## src/rtl/np_frame_scheduler.sv

```systemverilog
// Frame scheduler feeding the neopixel driver pixel-write port from one of two pattern sources.
// Optional frame/overrun statistics outputs are enabled by defining NP_FRAME_STATS_EN.
module np_frame_scheduler #(
  parameter int unsigned NUM_LEDS  = 150,
  parameter int unsigned FRAME_DIV = 416667,
  parameter int unsigned WR_HOLD   = 4,
  parameter int unsigned DATA_TMO  = 255
) (
  input  logic        clk,
  input  logic        rst,
  input  logic        enable,
  input  logic        src1_active,
  output logic        pix_req,
  output logic [15:0] pix_addr,
  output logic        pix_sel,
  input  logic        src0_valid,
  input  logic [23:0] src0_color,
  input  logic        src1_valid,
  input  logic [23:0] src1_color,
  output logic [23:0] color,
  output logic [15:0] address,
  output logic        color_clock,
  output logic        frame_start,
  output logic        busy,
  output logic        tmo_err
`ifdef NP_FRAME_STATS_EN
  ,
  output logic [15:0] frame_cnt,
  output logic [7:0]  overrun_cnt
`endif
);

  localparam int unsigned ADDR_W  = 16;
  localparam int unsigned COLOR_W = 24;
  localparam int unsigned TMR_W   = (FRAME_DIV > 1) ? $clog2(FRAME_DIV) : 1;
  localparam int unsigned TMO_W   = (DATA_TMO > 1) ? $clog2(DATA_TMO + 1) : 1;
  localparam int unsigned HLD_W   = (WR_HOLD > 1) ? $clog2(WR_HOLD + 1) : 1;

  localparam logic [TMR_W-1:0]  TMR_LAST  = TMR_W'(FRAME_DIV - 1);
  localparam logic [TMO_W-1:0]  TMO_LAST  = TMO_W'(DATA_TMO - 1);
  localparam logic [HLD_W-1:0]  HLD_LAST  = HLD_W'(WR_HOLD - 1);
  localparam logic [ADDR_W-1:0] ADDR_TOP  = ADDR_W'(NUM_LEDS - 1);

  typedef enum logic [2:0] {
    S_IDLE,
    S_REQ,
    S_WAIT,
    S_SETUP,
    S_STROBE,
    S_NEXT
  } state_t;

  state_t             r_state;
  logic [TMR_W-1:0]   r_timer;
  logic [TMO_W-1:0]   r_wait_cnt;
  logic [HLD_W-1:0]   r_hold_cnt;

  logic               w_tick;
  logic               w_start;
  logic               w_src_valid;
  logic [COLOR_W-1:0] w_src_color;
  logic               w_tmo;
  logic               w_hold_done;

  // Frame-rate timer; the tick is the cycle in which it wraps back to zero.
  assign w_tick = (r_timer == TMR_LAST);

  always_ff @(posedge clk or posedge rst) begin
    if (rst) begin
      r_timer <= '0;
    end else if (w_tick) begin
      r_timer <= '0;
    end else begin
      r_timer <= r_timer + TMR_W'(1);
    end
  end

  assign w_start     = (r_state == S_IDLE) && w_tick && enable;
  assign w_src_valid = pix_sel ? src1_valid : src0_valid;
  assign w_src_color = pix_sel ? src1_color : src0_color;
  assign w_tmo       = (r_wait_cnt == TMO_LAST);
  assign w_hold_done = (r_hold_cnt == HLD_LAST);

  // Per-pixel sequencer; every driver-facing output is a register written here.
  always_ff @(posedge clk or posedge rst) begin
    if (rst) begin
      r_state     <= S_IDLE;
      r_wait_cnt  <= '0;
      r_hold_cnt  <= '0;
      pix_req     <= 1'b0;
      pix_addr    <= '0;
      pix_sel     <= 1'b0;
      color       <= '0;
      address     <= '0;
      color_clock <= 1'b0;
      frame_start <= 1'b0;
      busy        <= 1'b0;
      tmo_err     <= 1'b0;
    end else begin
      frame_start <= 1'b0;
      pix_req     <= 1'b0;
      case (r_state)
        S_IDLE: begin
          if (w_start) begin
            frame_start <= 1'b1;
            pix_sel     <= src1_active;
            pix_addr    <= ADDR_TOP;
            busy        <= 1'b1;
            r_state     <= S_REQ;
          end
        end
        S_REQ: begin
          pix_req    <= 1'b1;
          r_wait_cnt <= '0;
          r_state    <= S_WAIT;
        end
        S_WAIT: begin
          // Only the source owning this frame is watched; a timeout writes black.
          if (w_src_valid) begin
            color      <= w_src_color;
            address    <= pix_addr;
            r_hold_cnt <= '0;
            r_state    <= S_SETUP;
          end else if (w_tmo) begin
            color      <= '0;
            address    <= pix_addr;
            tmo_err    <= 1'b1;
            r_hold_cnt <= '0;
            r_state    <= S_SETUP;
          end else begin
            r_wait_cnt <= r_wait_cnt + TMO_W'(1);
          end
        end
        S_SETUP: begin
          if (w_hold_done) begin
            r_hold_cnt  <= '0;
            color_clock <= 1'b1;
            r_state     <= S_STROBE;
          end else begin
            r_hold_cnt <= r_hold_cnt + HLD_W'(1);
          end
        end
        S_STROBE: begin
          if (w_hold_done) begin
            r_hold_cnt  <= '0;
            color_clock <= 1'b0;
            r_state     <= S_NEXT;
          end else begin
            r_hold_cnt <= r_hold_cnt + HLD_W'(1);
          end
        end
        S_NEXT: begin
          if (pix_addr == '0) begin
            busy    <= 1'b0;
            r_state <= S_IDLE;
          end else begin
            pix_addr <= pix_addr - ADDR_W'(1);
            r_state  <= S_REQ;
          end
        end
        default: begin
          color_clock <= 1'b0;
          busy        <= 1'b0;
          r_state     <= S_IDLE;
        end
      endcase
    end
  end

`ifdef NP_FRAME_STATS_EN
  logic w_drop;

  // A tick that arrives while a frame is in flight is lost, not queued.
  assign w_drop = (r_state != S_IDLE) && w_tick;

  always_ff @(posedge clk or posedge rst) begin
    if (rst) begin
      frame_cnt   <= '0;
      overrun_cnt <= '0;
    end else begin
      if (w_start) begin
        frame_cnt <= frame_cnt + 16'd1;
      end
      if (w_drop && (overrun_cnt != 8'hFF)) begin
        overrun_cnt <= overrun_cnt + 8'd1;
      end
    end
  end
`endif

endmodule
```

## config.mk

```make
export PLATFORM = asap7
export DESIGN_NAME = np_frame_scheduler
export DESIGN_NICKNAME = d
export VERILOG_FILES = /design/src/rtl/np_frame_scheduler.sv
export SDC_FILE = /design/constraint.sdc
export NUM_CORES = 1
export LEC_CHECK = 0
export BUFFER_PORTS_ARGS = -buffer_cell BUFx2_ASAP7_75t_R
export CORE_MARGIN = 1
export CORE_UTILIZATION = 45
export CORNER = TC
export CTS_BUF_LIST = BUFx4_ASAP7_75t_R
export CTS_CLUSTER_SIZE = 20
export DETAILED_ROUTE_END_ITERATION = 7
export HOLD_SLACK_MARGIN = 3.0
export PLACE_DENSITY = 0.68
export SKIP_LAST_GASP = 1
export SYNTH_ARGS = -nofsm -noshare
export SYNTH_HDL_FRONTEND = slang
export SYNTH_SLANG_ARGS = --single-unit
export TNS_END_PERCENT = 30
```

## constraint.sdc

```tcl
# times in ps, capacitances in fF
create_clock -name clk -period 380 [get_ports clk]
set_input_delay 57 -clock clk [delete_from_list [all_inputs] [get_ports clk]]
set_output_delay 57 -clock clk [all_outputs]
set_load 10 [all_outputs]
```

==> results.yml, run 1 <==
run_status:
  status: "complete, no violations"
power:
  power_frac_clock_pct: 11.8
  p_comb_share_pct: 56.1
  p_leak_nw: 63.8
  intPower_mw: 0.669
  switchingPower_mw: 0.644
  seq_power_share_pct: 32.1
  switching_share_pct: 49.1
  ir_worst_vdd_uv: 3380
  power_density_nw_per_um2: 14600
die:
  ios: 116
  initial_core_util_pct: 45.6
  die_area_um2: 220
  die_w_um: 14.8
  coreArea_um2: 162
  die_h_um: 14.8
  num_rows: 47
placement:
  io_buffers: 115
  dp_worst_setup_slack_ps: 37.5
  gp_congestion: 0.589
  placed_area_um2: 88.3
  place_hpwl_um: 1110
critical_path:
  r2r.worst_path.cells: 6
  rrSetupSlack_ps: 31
  cp-start-kind: "register"
  worst_ep_arrival_time_ps: 398
  end_kind: "register"
  r2r_end: "address[8]$_DFFE_PP0P_"
  r2r-start: "r_wait_cnt[3]$_DFFE_PP0P_"
  cp_max_fo: 16
  crit_required_ps: 428
  criticalPathCategory: "register to register"
clock_tree:
  path_clk_slew_ps: 27
  cts_setup_buffers: 0
  cts_max_level: 3
  cts_resized: 0
  tritoncts: "built"
  cts_root_buf: "BUFx4"
  cts_buffer_depth: 2
  cts_buffers: 9
  ctsHoldBuffers: 0
  cts.sinks: 95
  insertion_delay_ps: 65
timing:
  setup_ws_ps: 30.7
  slew_headroom_pct: 51.4
  tns_ps: 0
  setup_viol: 0
  rsz0062_at_grt: "false"
  fin_crit_sh_pct: 91.9
  worst_slew_pin_slew_ps: 156
  final-max-slew-violation-count: 0
  min_period_ps: 349
  hold_viol_final: 0
  fmax_ghz: 2.86
  skew_ps: 5.04
logic_synthesis:
  ys_ff_latch: 95
  synth.distinct_cells: 39
  syn_area_um2: 74.0
  syn_inst: 521
  seq_area_frac_synth_pct: 48.6
  syn_area_per_cell_um2: 0.142
  ys_warn_count: 1
  synth_top_area_share_pct: 48.6
  yosys-top-cells-area: "DFFASRHQNx1 49%, AO21x1 5.4%, AND2x2 5.3%"
  yosysTopAreaCell: "DFFASRHQNx1"
global_routing:
  globalRouteOverflowTotal: 0
  grt_pass1_wl_um: 2420
  grtUsageTotal_pct: 8.26
  grt_max_degree: 50
  grt_pass1_vias: 5130
route:
  drt_pass1_iterations: 4
  drtAntennaViolNets: 0
  drc: 0
  dr.first_iter.drc_count: 194
  dr_total_vias: 5484
  wl_per_cell_um: 1.79
  wirelength_um: 1480
  via_per_inst: 6.62
cells_and_area:
  drive_gt1_share_pct: 34.6
  stdcell_area_um2: 89.8
  nFillCells: 902
  syn2layout_area_growth_pct: 21.2
  diodes: 0
  nets: 783
worst_hold_path:
  holdPathStages: 2
  min_path_type: "input pin to register"
  whs_endpoint: "pix_sel$_DFFE_PP0P_"
  min-delay-start: "src1_active"
run:
  max_cap_violations: 0
==> cell usage in the layout, fill, tap and decap left out, drive strengths merged, types with 2 or more instances in the layout <==
master	count
AND2	46
OR4	6
AO221	2
OA211	2
AND4	5
AOI21	9
NOR2	10
OA21	27
TIEHI	95
OA31	4
XOR2	7
NAND2	31
INV	92
AND3	20
BUF	142
OR2	9
AO31	3
OAI21	11
OR3	25
OAI22	2
OR5	4
XNOR2	4
AND5	6
AO21	48
DFFASRHQN	95
AO32	25
==> metrics by stage <==
step                power, mW  hold WS (ps)  util [%]  std cells
floorplan                1.04          53.7         -        615
global placement         1.16          55.6      54.3        812
detailed placement       1.17          55.7      54.3        812
CTS                      1.32          10.1      55.3        828
global route             1.36          6.72      55.3        828
finish                   1.31          12.9      55.3        828
==> state kept, by name, summed over array words and instances, names as in the netlist <==
name,count
pix_sel,1
frame_start,1
pix_addr,16
color_clock,1
color,24
r_timer,19
address,16
busy,1
r_wait_cnt,8
r_hold_cnt,3
r_state,3
tmo_err,1
pix_req,1
==> Yosys cell counts <==
cell and instances:
TIEHIx1 1, AND5x1 6, OAI22x1 2, AOI21x1 9, OR4x1 5, OA31x2 4, NAND2x1 31, BUFx2 19
OR4x2 1, DFFASRHQNx1 95, BUFx4f 1, AND4x1 5, AO221x1 1, AO221x2 1, AND2x2 45, BUFx3 4
OR3x1 25, AND2x4 1, OR2x2 8, OA22x2 1, NOR2x1 10, BUFx6f 2, XOR2x2 7, AO21x1 46
AO31x2 3, AOI22x1 1, OA211x2 2, AO22x1 1, OR5x1 4, AO32x1 25, AOI211x1 1, AND3x1 20
OR2x4 1, OAI21x1 11, BUFx12f 1, AO21x2 2, INVx1 88, XNOR2x2 4, OA21x2 27
==> worst max-delay path by stage <==
stage	to	cells after the start	slack [ps]	from
6_report	address[8]$_DFFE_PP0P_	6	31	r_wait_cnt[3]$_DFFE_PP0P_
5_1_grt	address[8]$_DFFE_PP0P_	6	19	r_wait_cnt[3]$_DFFE_PP0P_
4_1_cts	address[8]$_DFFE_PP0P_	6	33	r_wait_cnt[3]$_DFFE_PP0P_
3_5_place_dp	address[4]$_DFFE_PP0P_	6	37	r_wait_cnt[3]$_DFFE_PP0P_
3_3_place_gp	address[8]$_DFFE_PP0P_	6	44	r_wait_cnt[3]$_DFFE_PP0P_
2_1_floorplan	address[10]$_DFFE_PP0P_	7	60	r_wait_cnt[2]$_DFFE_PP0P_
==> layer usage <==
metal,vias up,wire length [µm],global-route usage [%]
M7,-,0,0
M6,2,0,0
M5,2,97,4.22
M4,88,108,1.85
M3,292,724,16.4
M2,3026,549,18.1
M1,2074,-,-
==> power groups by stage <==
stage	Sequential, mW	Combinational (mW)	Clock (mW)
floorplan	0.417	0.627	0
global placement	0.429	0.732	0
detailed placement	0.430	0.738	0
CTS	0.422	0.739	0.158
global route	0.427	0.764	0.167
finish	0.421	0.737	0.155
==> cell type report <==
| type | count | area, µm² | area share (%) |
|---|---|---|---|
| tie | 95 | 4.16 | 4.63 |
| clock inverter | 4 | 0.277 | 0.309 |
| multi-input combinational | 310 | 31.7 | 35.3 |
| sequential | 95 | 36.0 | 40.1 |
| clock buffer | 12 | 1.22 | 1.36 |
| inverter | 88 | 3.88 | 4.32 |
| tap | 94 | 2.74 | 3.05 |
| timing repair buffer | 130 | 9.75 | 10.9 |
==> worst max-delay path, stage by stage (launching register included) <==
cell         delay [ps]
DFFASRHQNx1          69
OR4x1                54
OR5x1                66
AO21x2               53
BUFx3                45
NAND2x1              18
OA21x2               23
==> cells by family after synthesis <==
family                 share of synthesized area (%)
other                                         0.0591
buffers and inverters                           8.45
XOR/XNOR                                        2.38
AO/OA/AOI/OAI                                   20.6
AND/OR/NAND/NOR                                 19.9
flip-flops                                      48.6
Power figures use the tool's default switching activity.
==> inputs of run 2 (changes only) <==
--- a/config.mk
+++ b/config.mk
@@ -13,6 +13,7 @@
 export CTS_CLUSTER_SIZE = 20
 export DETAILED_ROUTE_END_ITERATION = 7
 export HOLD_SLACK_MARGIN = 3.0
+export MAX_ROUTING_LAYER = M5
 export PLACE_DENSITY = 0.68
 export SKIP_LAST_GASP = 1
 export SYNTH_ARGS = -nofsm -noshare
==> run 2 against run 1 <==
Against the previous run: sequential share of layout area barely moved; critical path type unchanged; maximum frequency shrank 0.65%; die area did not move; register-to-register slack worse by 2 ps; critical endpoint is now address[4]$_DFFE_PP0P_.
==> results.yml, run 2 (synthesized netlist as in run 1, its figures left out) <==
run_status:
  status: "complete, no violations"
global_routing:
  grtUsageTotal_pct: 10.8
  grt_pass1_vias: 5184
  grt_max_degree: 50
  globalRouteOverflowTotal: 0
  grt_pass1_wl_um: 2420
route:
  dr.first_iter.drc_count: 101
  dr_total_vias: 5495
  drc: 0
  wirelength_um: 1490
  via_per_inst: 6.64
  drtAntennaViolNets: 0
  drt_pass1_iterations: 4
  wl_per_cell_um: 1.80
clock_tree:
  cts_max_level: 3
  cts_root_buf: "BUFx4"
  insertion_delay_ps: 67
  path_clk_slew_ps: 28
  cts_resized: 0
  cts_buffers: 9
  ctsHoldBuffers: 0
  cts.sinks: 95
  cts_buffer_depth: 2
  cts_setup_buffers: 0
  tritoncts: "built"
timing:
  fmax_ghz: 2.84
  worst_slew_pin_slew_ps: 170
  slew_headroom_pct: 46.9
  rsz0062_at_grt: "false"
  final-max-slew-violation-count: 0
  hold_viol_final: 0
  skew_ps: 4.81
  setup_viol: 0
  min_period_ps: 352
  tns_ps: 0
  fin_crit_sh_pct: 92.5
cells_and_area:
  diodes: 0
  regMostFlops: "color"
  drive_gt1_share_pct: 34.6
  syn2layout_area_growth_pct: 21.1
  stdcell_area_um2: 89.7
  top_regs: "color x24, r_timer x19"
  nets: 783
  final_cell_count_no_fill: 828
  mostFrequentLayoutCell: "BUFx2"
  largest_reg_flops: 24
  final_cell_mix: "115 x BUFx2, 95 x DFFASRHQNx1, 95 x TIEHIx1, 87 x INVx1, 46 x AO21x1"
power:
  p_leak_nw: 63.7
  power_density_nw_per_um2: 14600
  ir_worst_vdd_uv: 3420
  power.total_mw: 1.31
critical_path:
  cp_slowest_cell: "DFFASRHQNx1"
  slowest_delay_ps: 69
  criticalPathCategory: "register to register"
  cp_max_fo: 16
  rrSetupSlack_ps: 28
  cp_cell_sequence: "OR4x1 -> OR5x1 -> AO21x2 -> BUFx3 -> NAND2x1 -> OA21x2"
  worst_ep_arrival_time_ps: 401
  cp-start-kind: "register"
  r2r_end: "address[4]$_DFFE_PP0P_"
  r2r-start: "r_wait_cnt[3]$_DFFE_PP0P_"
  crit_required_ps: 430
  r2r.worst_path.cells: 6
  end_kind: "register"
die:
  die_h_um: 14.8
  num_rows: 47
  die_w_um: 14.8
  coreArea_um2: 162
  die_area_um2: 220
  initial_core_util_pct: 45.6
  ios: 116
worst_hold_path:
  holdPathStages: 2
  min-delay-start: "src1_active"
  min_path_type: "input pin to register"
  whs_endpoint: "pix_sel$_DFFE_PP0P_"
placement:
  io_buffers: 115
  gp_congestion: 0.637
  place_hpwl_um: 1120
  post-place-cells: 812
  placed_area_um2: 88.3
run:
  max_cap_violations: 0
-- run 2: worst max-delay path: cells and delay by family, from the launching register on --
| family | cells | cell delay, ps |
|---|---|---|
| buffers and inverters | 1 | 45 |
| and+or+nand+nor | 3 | 138 |
| AOI/OAI and AO/OA | 2 | 77 |
| DFF | 1 | 69 |
-- run 2: worst max path at each step --
stage,slack [ps],startpoint,endpoint,depth (start not counted)
after detailed placement,37,r_wait_cnt[3]$_DFFE_PP0P_,address[1]$_DFFE_PP0P_,6
final,28,r_wait_cnt[3]$_DFFE_PP0P_,address[4]$_DFFE_PP0P_,6
after global routing,19,r_wait_cnt[3]$_DFFE_PP0P_,address[3]$_DFFE_PP0P_,6
after floorplan,60,r_wait_cnt[2]$_DFFE_PP0P_,address[10]$_DFFE_PP0P_,7
after CTS,31,r_wait_cnt[3]$_DFFE_PP0P_,address[1]$_DFFE_PP0P_,6
after global placement,44,r_wait_cnt[3]$_DFFE_PP0P_,address[8]$_DFFE_PP0P_,6
-- run 2: metrics by stage --
step                      setup slack (ps)  utilization (%)  hold WS, ps
after floorplan                       60.5                -         53.7
after global placement                44.0             54.3         55.6
after detailed placement              37.3             54.3         56.8
after CTS                             30.6             55.2         7.98
after global routing                  18.6             55.2         4.60
final                                 28.4             55.2         11.7
-- run 2: cell type report --
cell class              count  area [µm²]
inverters                  88        3.88
tie cells                  95        4.16
clock buffers               9       0.919
well taps                  94        2.74
fillers                   879        72.7
flip-flops and latches     95        36.0
repair buffers            130        9.75
multi-input cells         310        31.7
clock inverters             7       0.496
-- run 2: where the power goes --
part	switching, mW	internal (mW)	leakage, nW
clock	0.0995	0.0495	1.59
combinational	0.496	0.244	46.2
sequential	0.0540	0.365	15.9
total	0.650	0.658	63.7
-- run 2: metal layers --
layer | up-vias | wire length [µm] | GRT usage [%] | share of wire (%)
M5 | 0 | 88 | 4.05 | 5.9
M7 | - | 0 | - | 0
M1 | 2074 | - | - | -
M4 | 92 | 106 | 1.92 | 7.1
M3 | 306 | 745 | 17.0 | 50
M6 | 0 | 0 | - | 0
M2 | 3023 | 551 | 17.8 | 37
==> inputs of run 3 (changes only) <==
--- a/config.mk
+++ b/config.mk
@@ -6,15 +6,18 @@
 export NUM_CORES = 1
 export LEC_CHECK = 0
 export BUFFER_PORTS_ARGS = -buffer_cell BUFx2_ASAP7_75t_R
+export CAP_MARGIN = 10
+export CELL_PAD_IN_SITES_DETAIL_PLACEMENT = 0
+export CELL_PAD_IN_SITES_GLOBAL_PLACEMENT = 2
 export CORE_MARGIN = 1
-export CORE_UTILIZATION = 45
+export CORE_UTILIZATION = 38
 export CORNER = TC
 export CTS_BUF_LIST = BUFx4_ASAP7_75t_R
 export CTS_CLUSTER_SIZE = 20
 export DETAILED_ROUTE_END_ITERATION = 7
 export HOLD_SLACK_MARGIN = 3.0
 export MAX_ROUTING_LAYER = M5
-export PLACE_DENSITY = 0.68
+export PLACE_DENSITY = 0.83
 export SKIP_LAST_GASP = 1
 export SYNTH_ARGS = -nofsm -noshare
 export SYNTH_HDL_FRONTEND = slang
==> run 3 against run 2 <==
Against the previous run: sequential share of layout area fell by 0.23 points; worst hold slack improved by 3.0 ps; maximum frequency rose by 0.55%; via count fell by 1.4%; combinational power fell by 0.9%; sequential power rose by 1%; cell area rose by 0.57%; setup slack improved by 1.9 ps; die area rose by 16%; first-iteration DRC count rose by 51%; count of clock-buffer cells in the layout rose by 1; largest cell class unchanged; largest power group unchanged.
==> results.yml, run 3 (synthesized netlist as in run 1, its figures left out) <==
run_status:
  status: "complete, no violations"
worst_hold_path:
  min_path_type: "input pin to asynchronous set/reset pin"
critical_path:
  end_kind: "register"
  worst_ep_arrival_time_ps: 400
  crit_start: "r_timer[11]$_DFF_PP0_"
  rrSetupSlack_ps: 30
  crit_required_ps: 430
  cp_max_fo: 7
  criticalPathCategory: "register to register"
  cp_common_cell: "OR5x1"
  cp-start-kind: "register"
  cp_slowest_cell: "DFFASRHQNx1"
  r2r_end: "pix_addr[4]$_DFFE_PP0P_"
  r2r-start: "r_timer[11]$_DFF_PP0_"
  r2r.worst_path.cells: 5
  slowest_delay_ps: 81
  cp_cell_sequence: "OR4x1 -> OR5x1 -> OR5x1 -> NAND2x1 -> AO21x1"
placement:
  dp_worst_setup_slack_ps: 37.6
  gp_congestion: 0.624
  place_hpwl_um: 1170
  io_buffers: 115
  placed_area_um2: 88.4
  post-place-cells: 818
cells_and_area:
  diodes: 0
  final_cell_mix: "116 x BUFx2, 95 x DFFASRHQNx1, 95 x TIEHIx1, 87 x INVx1, 46 x AO21x1"
  register_area_um2: 36.0
  stdcell_area_um2: 90.2
  drive_gt1_share_pct: 34.8
  nFillCells: 1031
  mostFrequentLayoutCell: "BUFx2"
  top_regs: "color x24, r_timer x19"
  largest_reg_flops: 24
  nets: 785
  final_cell_count_no_fill: 838
  syn2layout_area_growth_pct: 21.8
  regMostFlops: "color"
  multi_input_area_um2: 31.7
die:
  die_area_um2: 255
  die_w_um: 16.0
  ios: 116
  num_rows: 51
  initial_core_util_pct: 38.6
  coreArea_um2: 192
  die_h_um: 16.0
route:
  drtAntennaViolNets: 0
  drt_pass1_iterations: 4
  dr_total_vias: 5416
  dr.first_iter.drc_count: 153
  via_per_inst: 6.46
  wirelength_um: 1560
  wl_per_cell_um: 1.86
  drc: 0
global_routing:
  grt_pass1_wl_um: 2480
  grt_pass1_vias: 5296
  top_usage_layer: "M2"
  gr-usage-m2_pct: 16.4
  use_m3_pct: 15.4
  m4_usage_pct: 2.59
  globalRouteOverflowTotal: 0
  grtUsageTotal_pct: 9.91
  grt_max_degree: 56
timing:
  min_period_ps: 350
  tns_ps: 0
  rsz0062_at_grt: "false"
  skew_ps: 5.51
  slew_headroom_pct: 60.4
  setup_ws_ps: 30.3
  final-max-slew-violation-count: 0
  worst_slew_pin_slew_ps: 127
  setup_viol: 0
  hold_viol_final: 0
  fmax_ghz: 2.86
  fin_crit_sh_pct: 92.0
clock_tree:
  cts_root_buf: "BUFx4"
  tritoncts: "built"
  cts_buffers: 9
  path_clk_slew_ps: 29
  cts_max_level: 3
  insertion_delay_ps: 67
  cts.sinks: 95
  cts_buffer_depth: 2
power:
  p_leak_nw: 64.2
  ir_worst_vdd_uv: 4110
  power.total_mw: 1.31
  power_density_nw_per_um2: 14600
run:
  max_cap_violations: 0
-- run 3: changes by cell type in the layout (fill, tap and decap cells not counted) --
cell,previous run,this run
BUFx2,115,116
BUFx4,9,10
INVx4,1,3
BUFx6f,1,2
INVx2,4,2
INVx5,1,0
-- run 3: worst max-delay path: cells and delay by family (launching register included) --
family,cells,cell delay (ps)
AOI/OAI and AO/OA,1,25
DFF,1,81
and+or+nand+nor,4,225
-- run 3: how the worst max path moves through the flow --
stage	endpoint	slack (ps)	depth (start not counted)
finish	pix_addr[4]$_DFFE_PP0P_	30	5
global route	pix_addr[4]$_DFFE_PP0P_	25	5
CTS	pix_sel	15	3
detailed placement	pix_addr[4]$_DFFE_PP0P_	38	5
global placement	pix_addr[4]$_DFFE_PP0P_	43	5
floorplan	address[10]$_DFFE_PP0P_	60	7
-- run 3: routing by layer --
layer	up-vias	routed length (µm)
M1	2078	-
M6	0	0
M2	2985	575
M3	263	761
M5	0	93
M7	-	0
M4	90	129
-- run 3: power breakdown --
part,switching (mW),total (mW),internal [mW]
Combinational,0.491,0.733,0.242
Sequential,0.0591,0.424,0.365
Clock,0.103,0.156,0.0537
Total,0.653,1.31,0.660
-- run 3: repair_timing --
item / in CTS / in global routing
endpoints found under the setup margin: 0 / 1
endpoints found under the hold margin: 0 / 1
setup buffers: 0 / 3
resized for setup: 0 / 0
hold buffers: 0 / 1
-- run 3: cell type report --
cell class	instances	share of cell area, %
well taps	102	3.30
repair buffers	132	11.1
clock inverters	6	0.501
flip-flops and latches	95	39.9
tie cells	95	4.61
clock buffers	10	1.13
inverters	88	4.30
multi-input cells	310	35.2
-- run 3: stage by stage --
stage,hold slack (ps),utilization (%)
CTS,6.00,46.8
global placement,56.0,46.1
finish,14.7,47.0
floorplan,53.7,-
detailed placement,55.5,46.1
global route,12.7,47.0
